## config.mk

```make
export PLATFORM = ihp-sg13g2
export DESIGN_NAME = execute_stage_flat
export DESIGN_NICKNAME = d
export VERILOG_FILES = /design/src/rtl/execute_pkg.sv /design/src/rtl/execute_stage_if.sv /design/src/rtl/exec_alu.sv /design/src/rtl/execute_stage.sv /design/src/flat_wrapper.sv
export SDC_FILE = /design/constraint.sdc
export NUM_CORES = 1
export LEC_CHECK = 0
export BUFFER_PORTS_ARGS = -buffer_cell sg13g2_buf_4
export CAP_MARGIN = 20
export CORE_MARGIN = 20
export CORE_UTILIZATION = 59
export CTS_BUF_LIST = sg13g2_buf_4
export DETAILED_ROUTE_END_ITERATION = 7
export GPL_TIMING_DRIVEN = 0
export PLACE_DENSITY = 0.95
export SLEW_MARGIN = 20
export SYNTH_ARGS = -nofsm -noshare
export SYNTH_HDL_FRONTEND = slang
export SYNTH_SLANG_ARGS = --single-unit
export TNS_END_PERCENT = 5
```

## constraint.sdc

```tcl
create_clock -name clk -period 6.45 [get_ports clk]
set_clock_uncertainty 0.1 [all_clocks]
set_input_delay 0.3225 -clock clk [delete_from_list [all_inputs] [get_ports clk]]
set_output_delay 0.3225 -clock clk [all_outputs]
set_load 0.05 [all_outputs]
```

## src/rtl/execute_pkg.sv

```systemverilog
// rtl/execute_pkg.sv - shared widths, ALU opcodes and forwarding selects for the execute stage
package execute_pkg;
    localparam int DATA_W     = 32;
    localparam int REG_ADDR_W = 5;

    localparam logic [2:0] ALU_ADD = 3'b000;
    localparam logic [2:0] ALU_SUB = 3'b001;
    localparam logic [2:0] ALU_AND = 3'b010;
    localparam logic [2:0] ALU_OR  = 3'b011;
    localparam logic [2:0] ALU_SLT = 3'b101;

    localparam logic [1:0] FWD_REG = 2'b00;
    localparam logic [1:0] FWD_WB  = 2'b01;
    localparam logic [1:0] FWD_MEM = 2'b10;
endpackage

```

## src/rtl/execute_stage_if.sv

```systemverilog
// rtl/execute_stage_if.sv - decode-to-execute inputs, fetch redirect and EX/MEM outputs
interface execute_stage_if #(
    parameter int DATA_W     = 32,
    parameter int REG_ADDR_W = 5
);
    logic                  regwriteE;
    logic                  memwriteE;
    logic                  branchE;
    logic                  alusrcE;
    logic                  resultsrcE;
    logic [2:0]            alucontrolE;
    logic [DATA_W-1:0]     r1E;
    logic [DATA_W-1:0]     r2E;
    logic [REG_ADDR_W-1:0] RdE;
    logic [DATA_W-1:0]     imm_addrE;
    logic [DATA_W-1:0]     pcE;
    logic [DATA_W-1:0]     pc4E;
    logic [1:0]            forwardAE;
    logic [1:0]            forwardBE;
    logic [DATA_W-1:0]     ResultW;

    logic                  pcsrcE;
    logic [DATA_W-1:0]     pctargetE;
    logic                  regwriteM;
    logic                  memwriteM;
    logic                  resultsrcM;
    logic [REG_ADDR_W-1:0] RdM;
    logic [DATA_W-1:0]     aluresultM;
    logic [DATA_W-1:0]     writedataM;
    logic [DATA_W-1:0]     pc4M;

    modport master (
        output regwriteE, memwriteE, branchE, alusrcE, resultsrcE, alucontrolE,
               r1E, r2E, RdE, imm_addrE, pcE, pc4E, forwardAE, forwardBE, ResultW,
        input  pcsrcE, pctargetE, regwriteM, memwriteM, resultsrcM, RdM,
               aluresultM, writedataM, pc4M
    );

    modport slave (
        input  regwriteE, memwriteE, branchE, alusrcE, resultsrcE, alucontrolE,
               r1E, r2E, RdE, imm_addrE, pcE, pc4E, forwardAE, forwardBE, ResultW,
        output pcsrcE, pctargetE, regwriteM, memwriteM, resultsrcM, RdM,
               aluresultM, writedataM, pc4M
    );
endinterface

```

## src/rtl/exec_alu.sv

```systemverilog
// rtl/exec_alu.sv - combinational RV32I ALU with zero flag
module exec_alu
    import execute_pkg::*;
#(
    parameter int DATA_W = 32
) (
    input  logic [DATA_W-1:0] a,
    input  logic [DATA_W-1:0] b,
    input  logic [2:0]        alucontrol,
    output logic [DATA_W-1:0] result,
    output logic              zero
);
    always_comb begin
        result = '0;
        case (alucontrol)
            ALU_ADD: result = a + b;
            ALU_SUB: result = a - b;
            ALU_AND: result = a & b;
            ALU_OR:  result = a | b;
            ALU_SLT: result = {{(DATA_W-1){1'b0}}, ($signed(a) < $signed(b))};
            default: result = '0;
        endcase
    end

    assign zero = (result == '0);
endmodule

```

## src/rtl/execute_stage.sv

```systemverilog
// rtl/execute_stage.sv - EX stage and EX/MEM register; operand forwarding under EXECUTE_FWD_EN
module execute_stage
    import execute_pkg::*;
#(
    parameter int DATA_W     = 32,
    parameter int REG_ADDR_W = 5
) (
    input logic            clk,
    input logic            rst,
    execute_stage_if.slave ex
);
    logic [DATA_W-1:0]     op_a;
    logic [DATA_W-1:0]     op_b_pre;
    logic [DATA_W-1:0]     op_b;
    logic [DATA_W-1:0]     alu_result;
    logic                  alu_zero;
    logic                  pcsrc;

    logic                  squash_q, squash_d;
    logic                  regwrite_q, memwrite_q, resultsrc_q;
    logic [REG_ADDR_W-1:0] rd_q;
    logic [DATA_W-1:0]     aluresult_q, writedata_q, pc4_q;

`ifdef EXECUTE_FWD_EN
    function automatic logic [DATA_W-1:0] fwd_sel(
        input logic [1:0]        sel,
        input logic [DATA_W-1:0] reg_val,
        input logic [DATA_W-1:0] wb_val,
        input logic [DATA_W-1:0] mem_val
    );
        case (sel)
            FWD_WB:  return wb_val;
            FWD_MEM: return mem_val;
            default: return reg_val;
        endcase
    endfunction

    assign op_a     = fwd_sel(ex.forwardAE, ex.r1E, ex.ResultW, aluresult_q);
    assign op_b_pre = fwd_sel(ex.forwardBE, ex.r2E, ex.ResultW, aluresult_q);
`else
    logic unused_fwd;
    assign unused_fwd = ^{ex.forwardAE, ex.forwardBE, ex.ResultW};
    assign op_a       = ex.r1E;
    assign op_b_pre   = ex.r2E;
`endif

    assign op_b = ex.alusrcE ? ex.imm_addrE : op_b_pre;

    exec_alu #(.DATA_W(DATA_W)) u_alu (
        .a          (op_a),
        .b          (op_b),
        .alucontrol (ex.alucontrolE),
        .result     (alu_result),
        .zero       (alu_zero)
    );

    // Instruction following a taken branch is wrong-path: it may neither redirect nor commit.
    assign pcsrc        = rst & ex.branchE & alu_zero & ~squash_q;
    assign squash_d     = pcsrc;
    assign ex.pcsrcE    = pcsrc;
    assign ex.pctargetE = ex.pcE + ex.imm_addrE;

    always_ff @(posedge clk or negedge rst) begin
        if (!rst) begin
            squash_q    <= 1'b0;
            regwrite_q  <= 1'b0;
            memwrite_q  <= 1'b0;
            resultsrc_q <= 1'b0;
            rd_q        <= '0;
            aluresult_q <= '0;
            writedata_q <= '0;
            pc4_q       <= '0;
        end else begin
            squash_q    <= squash_d;
            regwrite_q  <= ex.regwriteE & ~squash_q;
            memwrite_q  <= ex.memwriteE & ~squash_q;
            resultsrc_q <= ex.resultsrcE;
            rd_q        <= ex.RdE;
            aluresult_q <= alu_result;
            writedata_q <= op_b_pre;
            pc4_q       <= ex.pc4E;
        end
    end

    assign ex.regwriteM  = regwrite_q;
    assign ex.memwriteM  = memwrite_q;
    assign ex.resultsrcM = resultsrc_q;
    assign ex.RdM        = rd_q;
    assign ex.aluresultM = aluresult_q;
    assign ex.writedataM = writedata_q;
    assign ex.pc4M       = pc4_q;
endmodule

```

## src/flat_wrapper.sv

```systemverilog
// flat-port wrapper written by rule: the top's interface ports become plain ports
module execute_stage_flat import execute_pkg::*;
#(
    parameter int DATA_W     = 32,
    parameter int REG_ADDR_W = 5
)
  (clk, rst, ex_regwriteE, ex_memwriteE, ex_branchE, ex_alusrcE, ex_resultsrcE, ex_alucontrolE, ex_r1E, ex_r2E, ex_RdE, ex_imm_addrE, ex_pcE, ex_pc4E, ex_forwardAE, ex_forwardBE, ex_ResultW, ex_pcsrcE, ex_pctargetE, ex_regwriteM, ex_memwriteM, ex_resultsrcM, ex_RdM, ex_aluresultM, ex_writedataM, ex_pc4M);
  execute_stage_if #(.DATA_W(DATA_W), .REG_ADDR_W(REG_ADDR_W)) ex_i ();
  input logic clk;
  input logic rst;
  input wire logic [$bits(ex_i.regwriteE)-1:0] ex_regwriteE;
  input wire logic [$bits(ex_i.memwriteE)-1:0] ex_memwriteE;
  input wire logic [$bits(ex_i.branchE)-1:0] ex_branchE;
  input wire logic [$bits(ex_i.alusrcE)-1:0] ex_alusrcE;
  input wire logic [$bits(ex_i.resultsrcE)-1:0] ex_resultsrcE;
  input wire logic [$bits(ex_i.alucontrolE)-1:0] ex_alucontrolE;
  input wire logic [$bits(ex_i.r1E)-1:0] ex_r1E;
  input wire logic [$bits(ex_i.r2E)-1:0] ex_r2E;
  input wire logic [$bits(ex_i.RdE)-1:0] ex_RdE;
  input wire logic [$bits(ex_i.imm_addrE)-1:0] ex_imm_addrE;
  input wire logic [$bits(ex_i.pcE)-1:0] ex_pcE;
  input wire logic [$bits(ex_i.pc4E)-1:0] ex_pc4E;
  input wire logic [$bits(ex_i.forwardAE)-1:0] ex_forwardAE;
  input wire logic [$bits(ex_i.forwardBE)-1:0] ex_forwardBE;
  input wire logic [$bits(ex_i.ResultW)-1:0] ex_ResultW;
  output wire logic [$bits(ex_i.pcsrcE)-1:0] ex_pcsrcE;
  output wire logic [$bits(ex_i.pctargetE)-1:0] ex_pctargetE;
  output wire logic [$bits(ex_i.regwriteM)-1:0] ex_regwriteM;
  output wire logic [$bits(ex_i.memwriteM)-1:0] ex_memwriteM;
  output wire logic [$bits(ex_i.resultsrcM)-1:0] ex_resultsrcM;
  output wire logic [$bits(ex_i.RdM)-1:0] ex_RdM;
  output wire logic [$bits(ex_i.aluresultM)-1:0] ex_aluresultM;
  output wire logic [$bits(ex_i.writedataM)-1:0] ex_writedataM;
  output wire logic [$bits(ex_i.pc4M)-1:0] ex_pc4M;
  assign ex_i.regwriteE = ex_regwriteE;
  assign ex_i.memwriteE = ex_memwriteE;
  assign ex_i.branchE = ex_branchE;
  assign ex_i.alusrcE = ex_alusrcE;
  assign ex_i.resultsrcE = ex_resultsrcE;
  assign ex_i.alucontrolE = ex_alucontrolE;
  assign ex_i.r1E = ex_r1E;
  assign ex_i.r2E = ex_r2E;
  assign ex_i.RdE = ex_RdE;
  assign ex_i.imm_addrE = ex_imm_addrE;
  assign ex_i.pcE = ex_pcE;
  assign ex_i.pc4E = ex_pc4E;
  assign ex_i.forwardAE = ex_forwardAE;
  assign ex_i.forwardBE = ex_forwardBE;
  assign ex_i.ResultW = ex_ResultW;
  assign ex_pcsrcE = ex_i.pcsrcE;
  assign ex_pctargetE = ex_i.pctargetE;
  assign ex_regwriteM = ex_i.regwriteM;
  assign ex_memwriteM = ex_i.memwriteM;
  assign ex_resultsrcM = ex_i.resultsrcM;
  assign ex_RdM = ex_i.RdM;
  assign ex_aluresultM = ex_i.aluresultM;
  assign ex_writedataM = ex_i.writedataM;
  assign ex_pc4M = ex_i.pc4M;
  execute_stage #(.DATA_W(DATA_W), .REG_ADDR_W(REG_ADDR_W)) u_core (.clk(clk), .rst(rst), .ex(ex_i));
endmodule
```

# Yosys cells after proc, flatten, opt, wreduce, memory -nomap -nowiden
# Index checks and enable logic that the tools add are counted.
[word_totals]
out_inout_bits = 137
latch_bits = 0
wordCells = 28
mem_count = 0
rom_bits = 0
ramBits = 0
register_bits = 105
[op_classes]
div_mod_pow = 0
mux = 2
bitwise_logic = 8
order_cmp = 1
addsub = 3
reduce_logical = 2
eq_ne = 4
shifts = 0
n_mul = 0
[ops]
columns = ["cell", "count"]
rows = [
  ["$pmux 32 s5", 1],
  ["$add 32x32->32", 2],
  ["$and 32x32->32", 1],
  ["$logic_not 32->1", 1],
  ["$lt 32x32->1", 1],
  ["$mux 32", 1],
  ["$or 32x32->32", 1],
  ["$sub 32x32->32", 1],
  ["$eq 3x2->1 const B", 2],
  ["$and 1x1->1", 5],
  ["$eq 3x1->1 const B", 1],
  ["$eq 3x3->1 const B", 1],
  ["$logic_not 3->1", 1],
  ["$not 1->1", 1],
]

# Depth between registers and ports, before layout
# Gate-level depths: netlist of run 1.
[logic_depth]
depth_word = 6
depth_mapped = 24
mapped_depth_nobuf = 18

# By module
# From an unflattened synthesis of run 1, not the netlist that was laid out.
[unflattened]
cells_unflattened = 1462
hier_area_um2 = 18612.9
[by_module_without_submodules]
columns = ["module", "cells_each", "instances", "seq_area_each_um2", "area_per_inst_um2"]
rows = [
  ["exec_alu", 1086, 1, 0.0, 10341.2],
  ["execute_stage", 376, 1, 5143.8, 8271.7],
]

# Least setup slack after synthesis of run 1
# OpenSTA, ideal clock, no wires.
[synth_timing]
path_kind = "in2out"
start = "in ex_alusrcE"
end = "out ex_pcsrcE"
t_arrival_ns = 3.205
path_stages = 21
path_slack_ns = 2.822
required_ns = 6.028
cell_sequence = "buf_8 > buf_16 > mux2_2 > and2_1 > nand2b_1 > or4_1 > a21oi_1 > nor3_2 > a221oi_1 > o21ai_1 > nand4_1 > o21ai_1 > a221oi_1 > or3_1 > buf_4 > a221oi_1 > or3_2 > a21o_1 > a21o_1 > or4_1 > nor4_2"
[synth_via]
elab_chain_cells = 6
elab_cells_between_ends = 10
classes_between = "2 x add/sub; 1 x order compare; 2 x mux; 4 x bitwise; 1 x reduce/logical"
[synth_rtl]
columns = ["item", "line_no", "source"]
rows = [
  ["from (decl)", "flat_wrapper.sv:14", "input wire logic [$bits(ex_i.alusrcE)-1:0] ex_alusrcE;"],
  ["$mux 32 *", "execute_stage.sv:47", "assign op_b = ex.alusrcE ? ex.imm_addrE : op_b_pre;"],
  ["$sub 32x32->32, or another cell as far along", "exec_alu.sv:17", "ALU_SUB: result = a - b;"],
  ["$pmux 32 s5 *", "exec_alu.sv:15", "case (alucontrol)"],
  ["named net u_core.alu_result[31]", "execute_stage.sv:15", "logic [DATA_W-1:0] alu_result;"],
  ["$logic_not 32->1 *", "exec_alu.sv:25", "assign zero = (result == '0);"],
  ["$and 1x1->1 * (2 in series)", "execute_stage.sv:58", "assign pcsrc = rst & ex.branchE & alu_zero & ~squash_q;"],
  ["to (decl)", "flat_wrapper.sv:26", "output wire logic [$bits(ex_i.pcsrcE)-1:0] ex_pcsrcE;"],
]
# The timed path passes the listed nets; every way through them passes the cells marked *.

# Worst setup path in the final report of run 1
# Same ends and word-level chain as after synthesis.

==> results of run 1 <==
-- cells by family after synthesis --
family	share of synthesized area
mux	0.02834
xor+xnor	0.1029
simple gates	0.2655
flops	0.2964
compound gates	0.2109
buf+inv	0.09598
-- cells in the mapped netlist, drive strengths merged --
master,n,share of area
nor4,25,0.017
and2,30,0.016
nor2,116,0.049
and4,7,0.0059
nor2b,31,0.016
a221oi,25,0.021
dfrbpq,105,0.30
a21o,36,0.026
nand4,16,0.010
nand2b,30,0.016
buf,129,0.077
and3,4,0.0029
or4,4,0.0033
a22oi,44,0.028
or2,22,0.012
mux2,26,0.028
nor3,34,0.018
xnor2,84,0.070
o21ai,152,0.079
a21oi,103,0.057
or3,17,0.013
inv,59,0.019
nand2,142,0.059
nand3b,7,0.0051
nand3,44,0.023
xor2,39,0.033
-- registers in the layout, summed over array words and instances (netlist names) --
register / cells
u_core.ex.RdM: 5
u_core.ex.aluresultM: 32
u_core.ex.memwriteM: 1
u_core.ex.pc4M: 32
u_core.ex.regwriteM: 1
u_core.ex.resultsrcM: 1
u_core.ex.writedataM: 32
u_core.squash_q: 1
-- per-layer routing --
metal   part of all wire  vias to the layer above  track usage
Metal1                 -                     5476            -
Metal2              0.47                     5446       0.4092
Metal3              0.44                      784       0.2409
Metal4             0.095                       31      0.01336
Metal5            0.0037                        -    0.0003882
-- placed cells by master, fill, tap and decap left out, drive strengths merged, types with 30 or more instances in the layout --
master,instances
a21o,36
a21oi,103
a22oi,44
and2,30
buf,473
dfrbpq,105
dlygate4sd3,70
inv,66
nand2,142
nand2b,30
nand3,44
nor2,116
nor2b,31
nor3,34
o21ai,152
xnor2,84
xor2,39
-- layout make-up --
class / instances / share of cell area
clock inverters: 7 / 0.001655
clock buffers: 17 / 0.01072
repair buffers: 397 / 0.2338
plain buffers: 129 / 0.05801
multi-input cells: 1038 / 0.4581
flip-flops and latches: 105 / 0.2234
inverters: 59 / 0.01434
-- critical path: stages --
cell and delay [ns]:
buf_8 0.07, buf_8 0.08, buf_1 0.25, buf_4 0.20
buf_1 0.27, buf_2 0.18, buf_1 0.23, buf_2 0.16
buf_1 0.23, a21oi_1 0.24, nor2_1 0.12, o21ai_1 0.10
nor4_1 0.16, and3_1 0.21, a21o_1 0.09, buf_1 0.12
a22oi_1 0.11, nor3_1 0.36, a21oi_1 0.17, nor3_1 0.13
xnor2_1 0.10, o21ai_1 0.15, nand4_1 0.18, or2_2 0.17
nor4_2 0.26, buf_4 0.22
-- final timing paths --
check	depth (start not counted)	end	startpoint	slack, ns
max	26	ex_pcsrcE	ex_alusrcE	1.13
min	2	u_core.ex.memwriteM	ex_memwriteE	0.05
max reg2reg	10	u_core.squash_q	u_core.squash_q	4.13
min reg2reg	1	u_core.ex.memwriteM	u_core.squash_q	0.18
max in group asynchronous	5	u_core.ex.pc4M[13]	rst	4.94
min in group asynchronous	2	u_core.ex.aluresultM[13]	rst	0.29
-- stage by stage --
step           cells    util  instance area [um2]  total power, mW
2_1_floorplan   1331       -                17350            1.422
3_3_place_gp    1588  0.7419                21090            1.653
3_5_place_dp    1658  0.7598                21590            1.688
4_1_cts         1752  0.8100                23020            1.971
5_1_grt         1752  0.8100                23020            2.069
6_report        1752  0.8100                23020            1.997
-- repair_timing --
item,CTS,global route
hold buffers,70,0
hold endpoints to repair,70,0
setup buffers,0,0
-- power breakdown --
group / switching, mW / internal (mW) / total (mW)
Sequential: 0.0110 / 0.912 / 0.923
Clock: 0.167 / 0.100 / 0.267
Combinational: 0.481 / 0.325 / 0.807
Total: 0.659 / 1.34 / 2.00
==> run summary, run 1 <==
Power Dens Cells: 86.75 mW/mm2
TNS Setup: 0 ns
# IOs: 348
Tap cells: 0
Synth Register Bits: 105
RSZ-0062 raised after global routing: no
Gr usage total: 0.1608
FP Rows: 44
Total wire length: 55500 um
Initial antenna violation count: 0
Wire length on Metal3: 24190 um
Core region area: 0.02842 mm2
First-pass GRT wire length: 82100 um
Sequential fraction of the synthesis area: 0.2964
Antenna Violating Nets Remaining: 0
Fillers: 1115
Initial Utilization: 0.6106
Crit start category: primary input
Nets: 1958
Total gr overflow: 0
Yosys warnings: 1
Max-cap violations: 0
Die area: 0.04473 mm2
Data required, critical path: 6.03 ns
Metal4 Routed Length: 5274 um
Final setup vio count: 0
Netlist cell types: 38
DRT iter0 DRCs: 979
Kind of critical path: in2out
Chip height: 211.5 um
Max clock buf depth: 2
Final Hold Slack: 0.05335 ns
P&R area growth vs syn: 32.65%
Max-fanout violation count: 1
Vias in the first global route: 10.95k
CP Capture Type: output port
Wl on Metal2: 25830 um
Post-DR wirelength/cell: 31.68 um
CTS Buf Count: 17
Maximum vdd drop: 2.009 mV
First-pass iteration count of the detailed router: 5
Via density: 6.699
Clock transition at path regs: 0.06 ns
Reg area: 0.005144 mm2
H-tree depth: 4
Slew headroom: 0.7897
Final setup margin: 1.131 ns
Ant. Diodes: 0
Multi-input gate area: 0.01055 mm2
Final worst path period share: 0.8247
Shortest period the worst path allows: 5.319 ns
Post-Syn Area: 0.01735 mm2
Failing checks: fanout limit
CTS tree: done
Final Max Tran Viols: 0
Crit path arrival time: 4.90 ns
Port Buffers: 257
Clk sinks: 105
Clock Latency Late Sink: 0.31 ns
Hpwl dp: 42020 um
Pre-CTS setup slack: 1.142 ns
Crit Path Max Fanout: 8
Syn Inst Count: 1331
Largest net degree at the start of global routing: 17
CTS resizes: 0
GP Congestion: 0.6391
Share of post-route cells with drive strength above 1: 0.2015
P_leak: 548.7 nW
Die width: 211.5 um
# DRC: 0
Max frequency: 188.0 MHz
Hold Vio Cnt, Final: 0
Run status: finished with violations
Root Driver: buf_4
Post-Syn Area per Cell: 13.04 um2
Via count: 11.74k
Syn nets: 1542
Least-Margin Pin Slew: 0.5274 ns
HP Class: in2reg
No activity file was read; power rests on OpenSTA's default activity.
==> run 2, diff against run 1 <==
CORE_UTILIZATION = 55   (was 59)
PLACE_DENSITY = 0.9   (was 0.95)
clock period = 5.4 ns   (was 6.45 ns; I/O delays follow)
==> run summary, run 2 (synthesis results as in run 1) <==
Final worst path period share: 0.9210
Reg area: 0.005144 mm2 (unchanged)
H-tree depth: 4 (unchanged)
Hpwl dp: 41360 um (was 42020 um)
Via count: 11.23k (was 11.74k)
Crit start category: primary input (unchanged)
Slew headroom: 0.8137 (was 0.7897)
FP Rows: 46 (was 44)
Core region area: 0.03080 mm2 (was 0.02842 mm2)
Data required, critical path: 5.03 ns (was 6.03 ns)
Initial antenna violation count: 0 (unchanged)
Hold Vio Cnt, Final: 0 (unchanged)
Largest net degree at the start of global routing: 17 (unchanged)
Clk sinks: 105 (unchanged)
Clock transition at path regs: 0.05 ns (was 0.06 ns)
Final setup vio count: 0 (unchanged)
GP Congestion: 0.6140 (was 0.6391)
Nets: 1962 (was 1958)
Crit path arrival time: 4.60 ns (was 4.90 ns)
Root Driver: buf_4 (unchanged)
RSZ-0062 raised after global routing: no (unchanged)
Share of post-route cells with drive strength above 1: 0.2027 (was 0.2015)
Fillers: 1367 (was 1115)
Via density: 6.396 (was 6.699)
Most common cell after layout, fill and taps aside: buf_4 (unchanged)
# DRC: 0 (unchanged)
CTS tree: done (unchanged)
Initial Utilization: 0.5635 (was 0.6106)
Least-Margin Pin Slew: 0.4670 ns (was 0.5274 ns)
CTS Buf Count: 17 (unchanged)
Antenna Violating Nets Remaining: 0 (unchanged)
DRT iter0 DRCs: 668 (was 979)
Total power: 2.369 mW (was 1.997 mW)
Chip height: 217.6 um (was 211.5 um)
Final Max Tran Viols: 0 (unchanged)
Vias in the first global route: 10.69k (was 10.95k)
Max clock buf depth: 2 (unchanged)
Die area: 0.04737 mm2 (was 0.04473 mm2)
Post-DR wirelength/cell: 29.64 um (was 31.68 um)
Shortest period the worst path allows: 4.973 ns
Max frequency: 201.1 MHz
Multi-input gate area: 0.01056 mm2 (was 0.01055 mm2)
Max-fanout violation count: 1 (unchanged)
Kind of critical path: in2out (unchanged)
Total wire length: 52050 um (was 55500 um)
Maximum vdd drop: 1.840 mV (was 2.009 mV)
Ant. Diodes: 0 (unchanged)
Gr usage total: 0.1421 (was 0.1608)
# IOs: 348 (unchanged)
P&R area growth vs syn: 33.01% (was 32.65%)
Total gr overflow: 0 (unchanged)
Clock Latency Late Sink: 0.30 ns (was 0.31 ns)
First-pass GRT wire length: 77880 um (was 82100 um)
Failing checks: fanout limit (unchanged)
Tap cells: 0 (unchanged)
TNS Setup: 0 ns (unchanged)
Run status: finished with violations (unchanged)
CP Capture Type: output port (unchanged)
Die width: 217.6 um (was 211.5 um)
First-pass iteration count of the detailed router: 5 (unchanged)
Most frequent cells in the layout: buf_4 (296), buf_1 (154), o21ai_1 (152), nand2_1 (142), nor2_1 (115) (was buf_4 (296), buf_1 (153), o21ai_1 (152), nand2_1 (142), nor2_1 (115))
Crit Path Max Fanout: 8 (unchanged)
Power Dens Cells: 102.6 mW/mm2 (was 86.75 mW/mm2)
Port Buffers: 257 (unchanged)
P_leak: 681.3 nW (was 548.7 nW)
Max-cap violations: 0 (unchanged)
HP Class: in2reg (unchanged)
## run 2: what timing repair did
| item | 4_1_cts | 5_1_grt |
|---|---|---|
| setup buffers | 0 | 1 |
| resized for setup | 0 | 3 |
| hold buffers | 71 | 1 |
| endpoints found under the hold margin | 71 | 1 |
| setup endpoints to repair | 0 | 1 |
## run 2: through the flow
step	hold slack (ns)	area [um2]	setup slack (ns)	cells	util
final	0.05011	23080	0.4266	1756	0.7495
after global placement	0.1674	21090	1.164	1588	0.6846
after detailed placement	0.1656	21600	0.1358	1659	0.7014
after floorplan	0.1394	17350	1.877	1331	-
after CTS	0.005776	23040	0.1301	1754	0.7483
after global routing	0.01870	23080	0.09478	1756	0.7495
## run 2: critical path, cell delays in order
cell and delay, ns:
buf_8 0.07, buf_8 0.08, buf_1 0.23, buf_4 0.19, buf_2 0.19, buf_2 0.16, buf_1 0.22, buf_2 0.16
buf_1 0.24, nand2b_1 0.13, a221oi_1 0.09, a221oi_1 0.17, o21ai_1 0.13, and3_1 0.15, nor2b_1 0.16, a21oi_1 0.10
a21oi_1 0.20, xnor2_1 0.15, o21ai_1 0.10, nor4_1 0.22, nand3_1 0.13, nor4_1 0.23, nand3b_1 0.18, or4_1 0.23
nor4_2 0.20, buf_4 0.19
## run 2: where the power goes
group | switching, mW | total [mW] | internal (mW)
Sequential | 0.0123 | 1.10 | 1.09
Clock | 0.195 | 0.315 | 0.120
Combinational | 0.562 | 0.952 | 0.389
## run 2: final cells by class
cell class / instances / area share
Buffer: 129 / 0.05785
Inverter: 59 / 0.01431
Sequential cell: 105 / 0.2228
Clock buffer: 17 / 0.01069
Timing Repair Buffer: 401 / 0.2353
Multi-Input combinational cell: 1038 / 0.4574
Clock inverter: 7 / 0.001651
## run 2: per-layer routing
metal	track usage	wire length, um	vias to the layer above
Metal1	-	-	5481
Metal2	0.3513	24730	5164
Metal3	0.2210	23130	580
Metal4	0.01184	4123	6
Metal5	0	71	-
## run 2: path summary, 6_finish.rpt
| check | startpoint | endpoint | slack [ns] | cells past startpoint |
|---|---|---|---|---|
| worst max-delay path | ex_alusrcE | ex_pcsrcE | 0.43 | 26 |
| worst min-delay path | ex_alucontrolE[2] | u_core.ex.aluresultM[1] | 0.05 | 2 |
| worst max register to register | u_core.squash_q | u_core.squash_q | 3.03 | 11 |
| worst min register to register | u_core.squash_q | u_core.ex.regwriteM | 0.18 | 1 |
| max in group asynchronous | rst | u_core.ex.pc4M[20] | 4.20 | 5 |
| min in group asynchronous | rst | u_core.ex.writedataM[23] | 0.21 | 2 |
==> run 3, diff against run 2 <==
clock period = 5.7 ns   (was 5.4 ns; I/O delays follow)
==> run summary, run 3 (synthesis results as in run 1) <==
Fillers: 1379 (was 1367)
Die width: 217.6 um (unchanged)
Power Dens Cells: 97.41 mW/mm2 (was 102.6 mW/mm2)
CTS tree: done (unchanged)
Hpwl dp: 41360 um (unchanged)
Psw: 0.7320 mW (was 0.7697 mW)
TNS Setup: 0 ns (unchanged)
Port Buffers: 257 (unchanged)
Final setup margin: 0.3872 ns (was 0.4266 ns)
# DRC: 0 (unchanged)
# IOs: 348 (unchanged)
Power Internal: 1.514 mW (was 1.599 mW)
Clock share of power: 0.134 (was 0.133)
First-pass iteration count of the detailed router: 5 (unchanged)
P&R area growth vs syn: 32.92% (was 33.01%)
Post-DR wirelength/cell: 29.84 um (was 29.64 um)
Placed Cells: 1659 (unchanged)
Max frequency: 188.2 MHz
Total gr overflow: 0 (unchanged)
Clock transition at path regs: 0.05 ns (about the same)
Most frequent cells in the layout: buf_4 (296), buf_1 (154), o21ai_1 (152), nand2_1 (142), nor2_1 (115) (unchanged)
Final Max Tran Viols: 0 (unchanged)
Max-fanout violation count: 1 (unchanged)
Max clock buf depth: 2 (unchanged)
Initial antenna violation count: 0 (unchanged)
Clock Latency Late Sink: 0.30 ns (about the same)
Root Driver: buf_4 (unchanged)
Max-cap violations: 0 (unchanged)
Most common cell after layout, fill and taps aside: buf_4 (unchanged)
Failing checks: fanout limit (unchanged)
Run status: finished with violations (unchanged)
First-pass GRT wire length: 78210 um (was 77880 um)
Final worst path period share: 0.9321
Reg-to-reg slack, setup: 3.30 ns (was 3.03 ns)
Hold Vio Cnt, Final: 0 (unchanged)
HP Class: in2reg (unchanged)
Slew headroom: 0.8240 (was 0.8137)
Kind of critical path: in2out (unchanged)
Nets: 1961 (was 1962)
CTS Buf Count: 17 (unchanged)
Total power: 2.247 mW (was 2.369 mW)
Share of post-route cells with drive strength above 1: 0.2017 (was 0.2027)
Metal4 Routed Length: 4088 um (was 4123 um)
RSZ-0062 raised after global routing: no (unchanged)
Reg2reg path depth: 10 (was 11)
Crit start category: primary input (unchanged)
HP Start: ex_alucontrolE[2] (unchanged)
CP top delay family: simple AND/OR/NAND/NOR gates (was buffers and inverters)
Least-Margin Pin Slew: 0.4414 ns (was 0.4670 ns)
Tap cells: 0 (unchanged)
Sw frac: 0.3258 (was 0.3249)
Vias in the first global route: 10.68k (was 10.69k)
Wire length on Metal3: 23250 um (was 23130 um)
Worst hold path cell count: 2 (unchanged)
Largest net degree at the start of global routing: 17 (unchanged)
DRT iter0 DRCs: 714 (was 668)
CP max stage delay: 0.28 ns (was 0.24 ns)
Via count: 11.30k (was 11.23k)
Crit Path Max Fanout: 8 (unchanged)
CP Capture Type: output port (unchanged)
Data required, critical path: 5.32 ns (was 5.03 ns)
Final setup vio count: 0 (unchanged)
Core region area: 0.03080 mm2 (unchanged)
Maximum vdd drop: 1.771 mV (was 1.840 mV)
Reg2reg end: u_core.squash_q (unchanged)
Post-CTS Repair Setup Buffers: 0 (unchanged)
Total wire length: 52370 um (was 52050 um)
Crit path arrival time: 4.93 ns (was 4.60 ns)
Buf+Inv Stages, Crit Path: 10 (unchanged)
Worst Hold End: u_core.ex.aluresultM[1] (unchanged)
Chip height: 217.6 um (unchanged)
Ant. Diodes: 0 (unchanged)
Die area: 0.04737 mm2 (unchanged)
Shortest period the worst path allows: 5.313 ns
Clk sinks: 105 (unchanged)
Finished Layout Cells: 1755 (was 1756)
P_leak: 679.9 nW (was 681.3 nW)
GP Congestion: 0.6140 (unchanged)
CP max stage cell: buf_1 (unchanged)
Reg area: 0.005144 mm2 (unchanged)
Sequential power share: 0.465 (about the same)
Crit Reg-Reg Startpoint: u_core.squash_q (unchanged)
Antenna Violating Nets Remaining: 0 (unchanged)
Multi-input gate area: 0.01055 mm2 (was 0.01056 mm2)
CP dominant cell by count: buf_1
Comb power frac: 0.402 (about the same)
Final Util: 0.7490 (was 0.7495)
FP Rows: 46 (unchanged)
H-tree depth: 4 (unchanged)
Wl on Metal2: 25020 um (was 24730 um)
Initial Utilization: 0.5635 (unchanged)
Via density: 6.437 (was 6.396)
Gr usage total: 0.1426 (was 0.1421)
Pre-CTS setup slack: 0.4058 ns (was 0.1358 ns)
-- run 3: worst max path at each step --
stage | cells after the start | startpoint | end
6_report | 25 | ex_alusrcE | ex_pcsrcE
5_1_grt | 25 | ex_alusrcE | ex_pcsrcE
4_1_cts | 26 | ex_alusrcE | ex_pcsrcE
3_5_place_dp | 26 | ex_alusrcE | ex_pcsrcE
3_3_place_gp | 21 | ex_alusrcE | ex_pcsrcE
2_1_floorplan | 21 | ex_alusrcE | ex_pcsrcE
-- run 3: power groups by stage --
| stage | clock (mW) | combinational, mW | sequential [mW] |
|---|---|---|---|
| after floorplan | 0 | 0.466 | 1.14 |
| after global placement | 0 | 0.817 | 1.06 |
| after detailed placement | 0 | 0.851 | 1.06 |
| after CTS | 0.301 | 0.887 | 1.04 |
| after global routing | 0.331 | 0.961 | 1.04 |
| final | 0.300 | 0.902 | 1.04 |
-- run 3: area by class of cell --
class                           instances  area share
Inverter                               59     0.01431
Clock inverter                          7    0.001652
Timing Repair Buffer                  400      0.2350
Clock buffer                           17     0.01070
Sequential cell                       105      0.2230
Multi-Input combinational cell       1038      0.4575
Buffer                                129     0.05789
-- run 3: repair_timing --
item,in CTS,in global routing
hold endpoints to repair,70,2
hold buffers,70,2
endpoints found under the setup margin,0,1
gates resized for setup,0,1
-- run 3: metrics by stage --
step	cell area [um2]	hold slack [ns]
2_1_floorplan	17350	0.1394
3_3_place_gp	21090	0.1674
3_5_place_dp	21600	0.1656
4_1_cts	23030	0.01432
5_1_grt	23070	0.03368
6_report	23070	0.06460
-- run 3: routing by layer --
layer	track usage	up-vias	part of all wire
Metal5	0	-	0.00021
Metal4	0.01157	4	0.078
Metal3	0.2200	595	0.44
Metal2	0.3553	5217	0.48
Metal1	-	5481	-
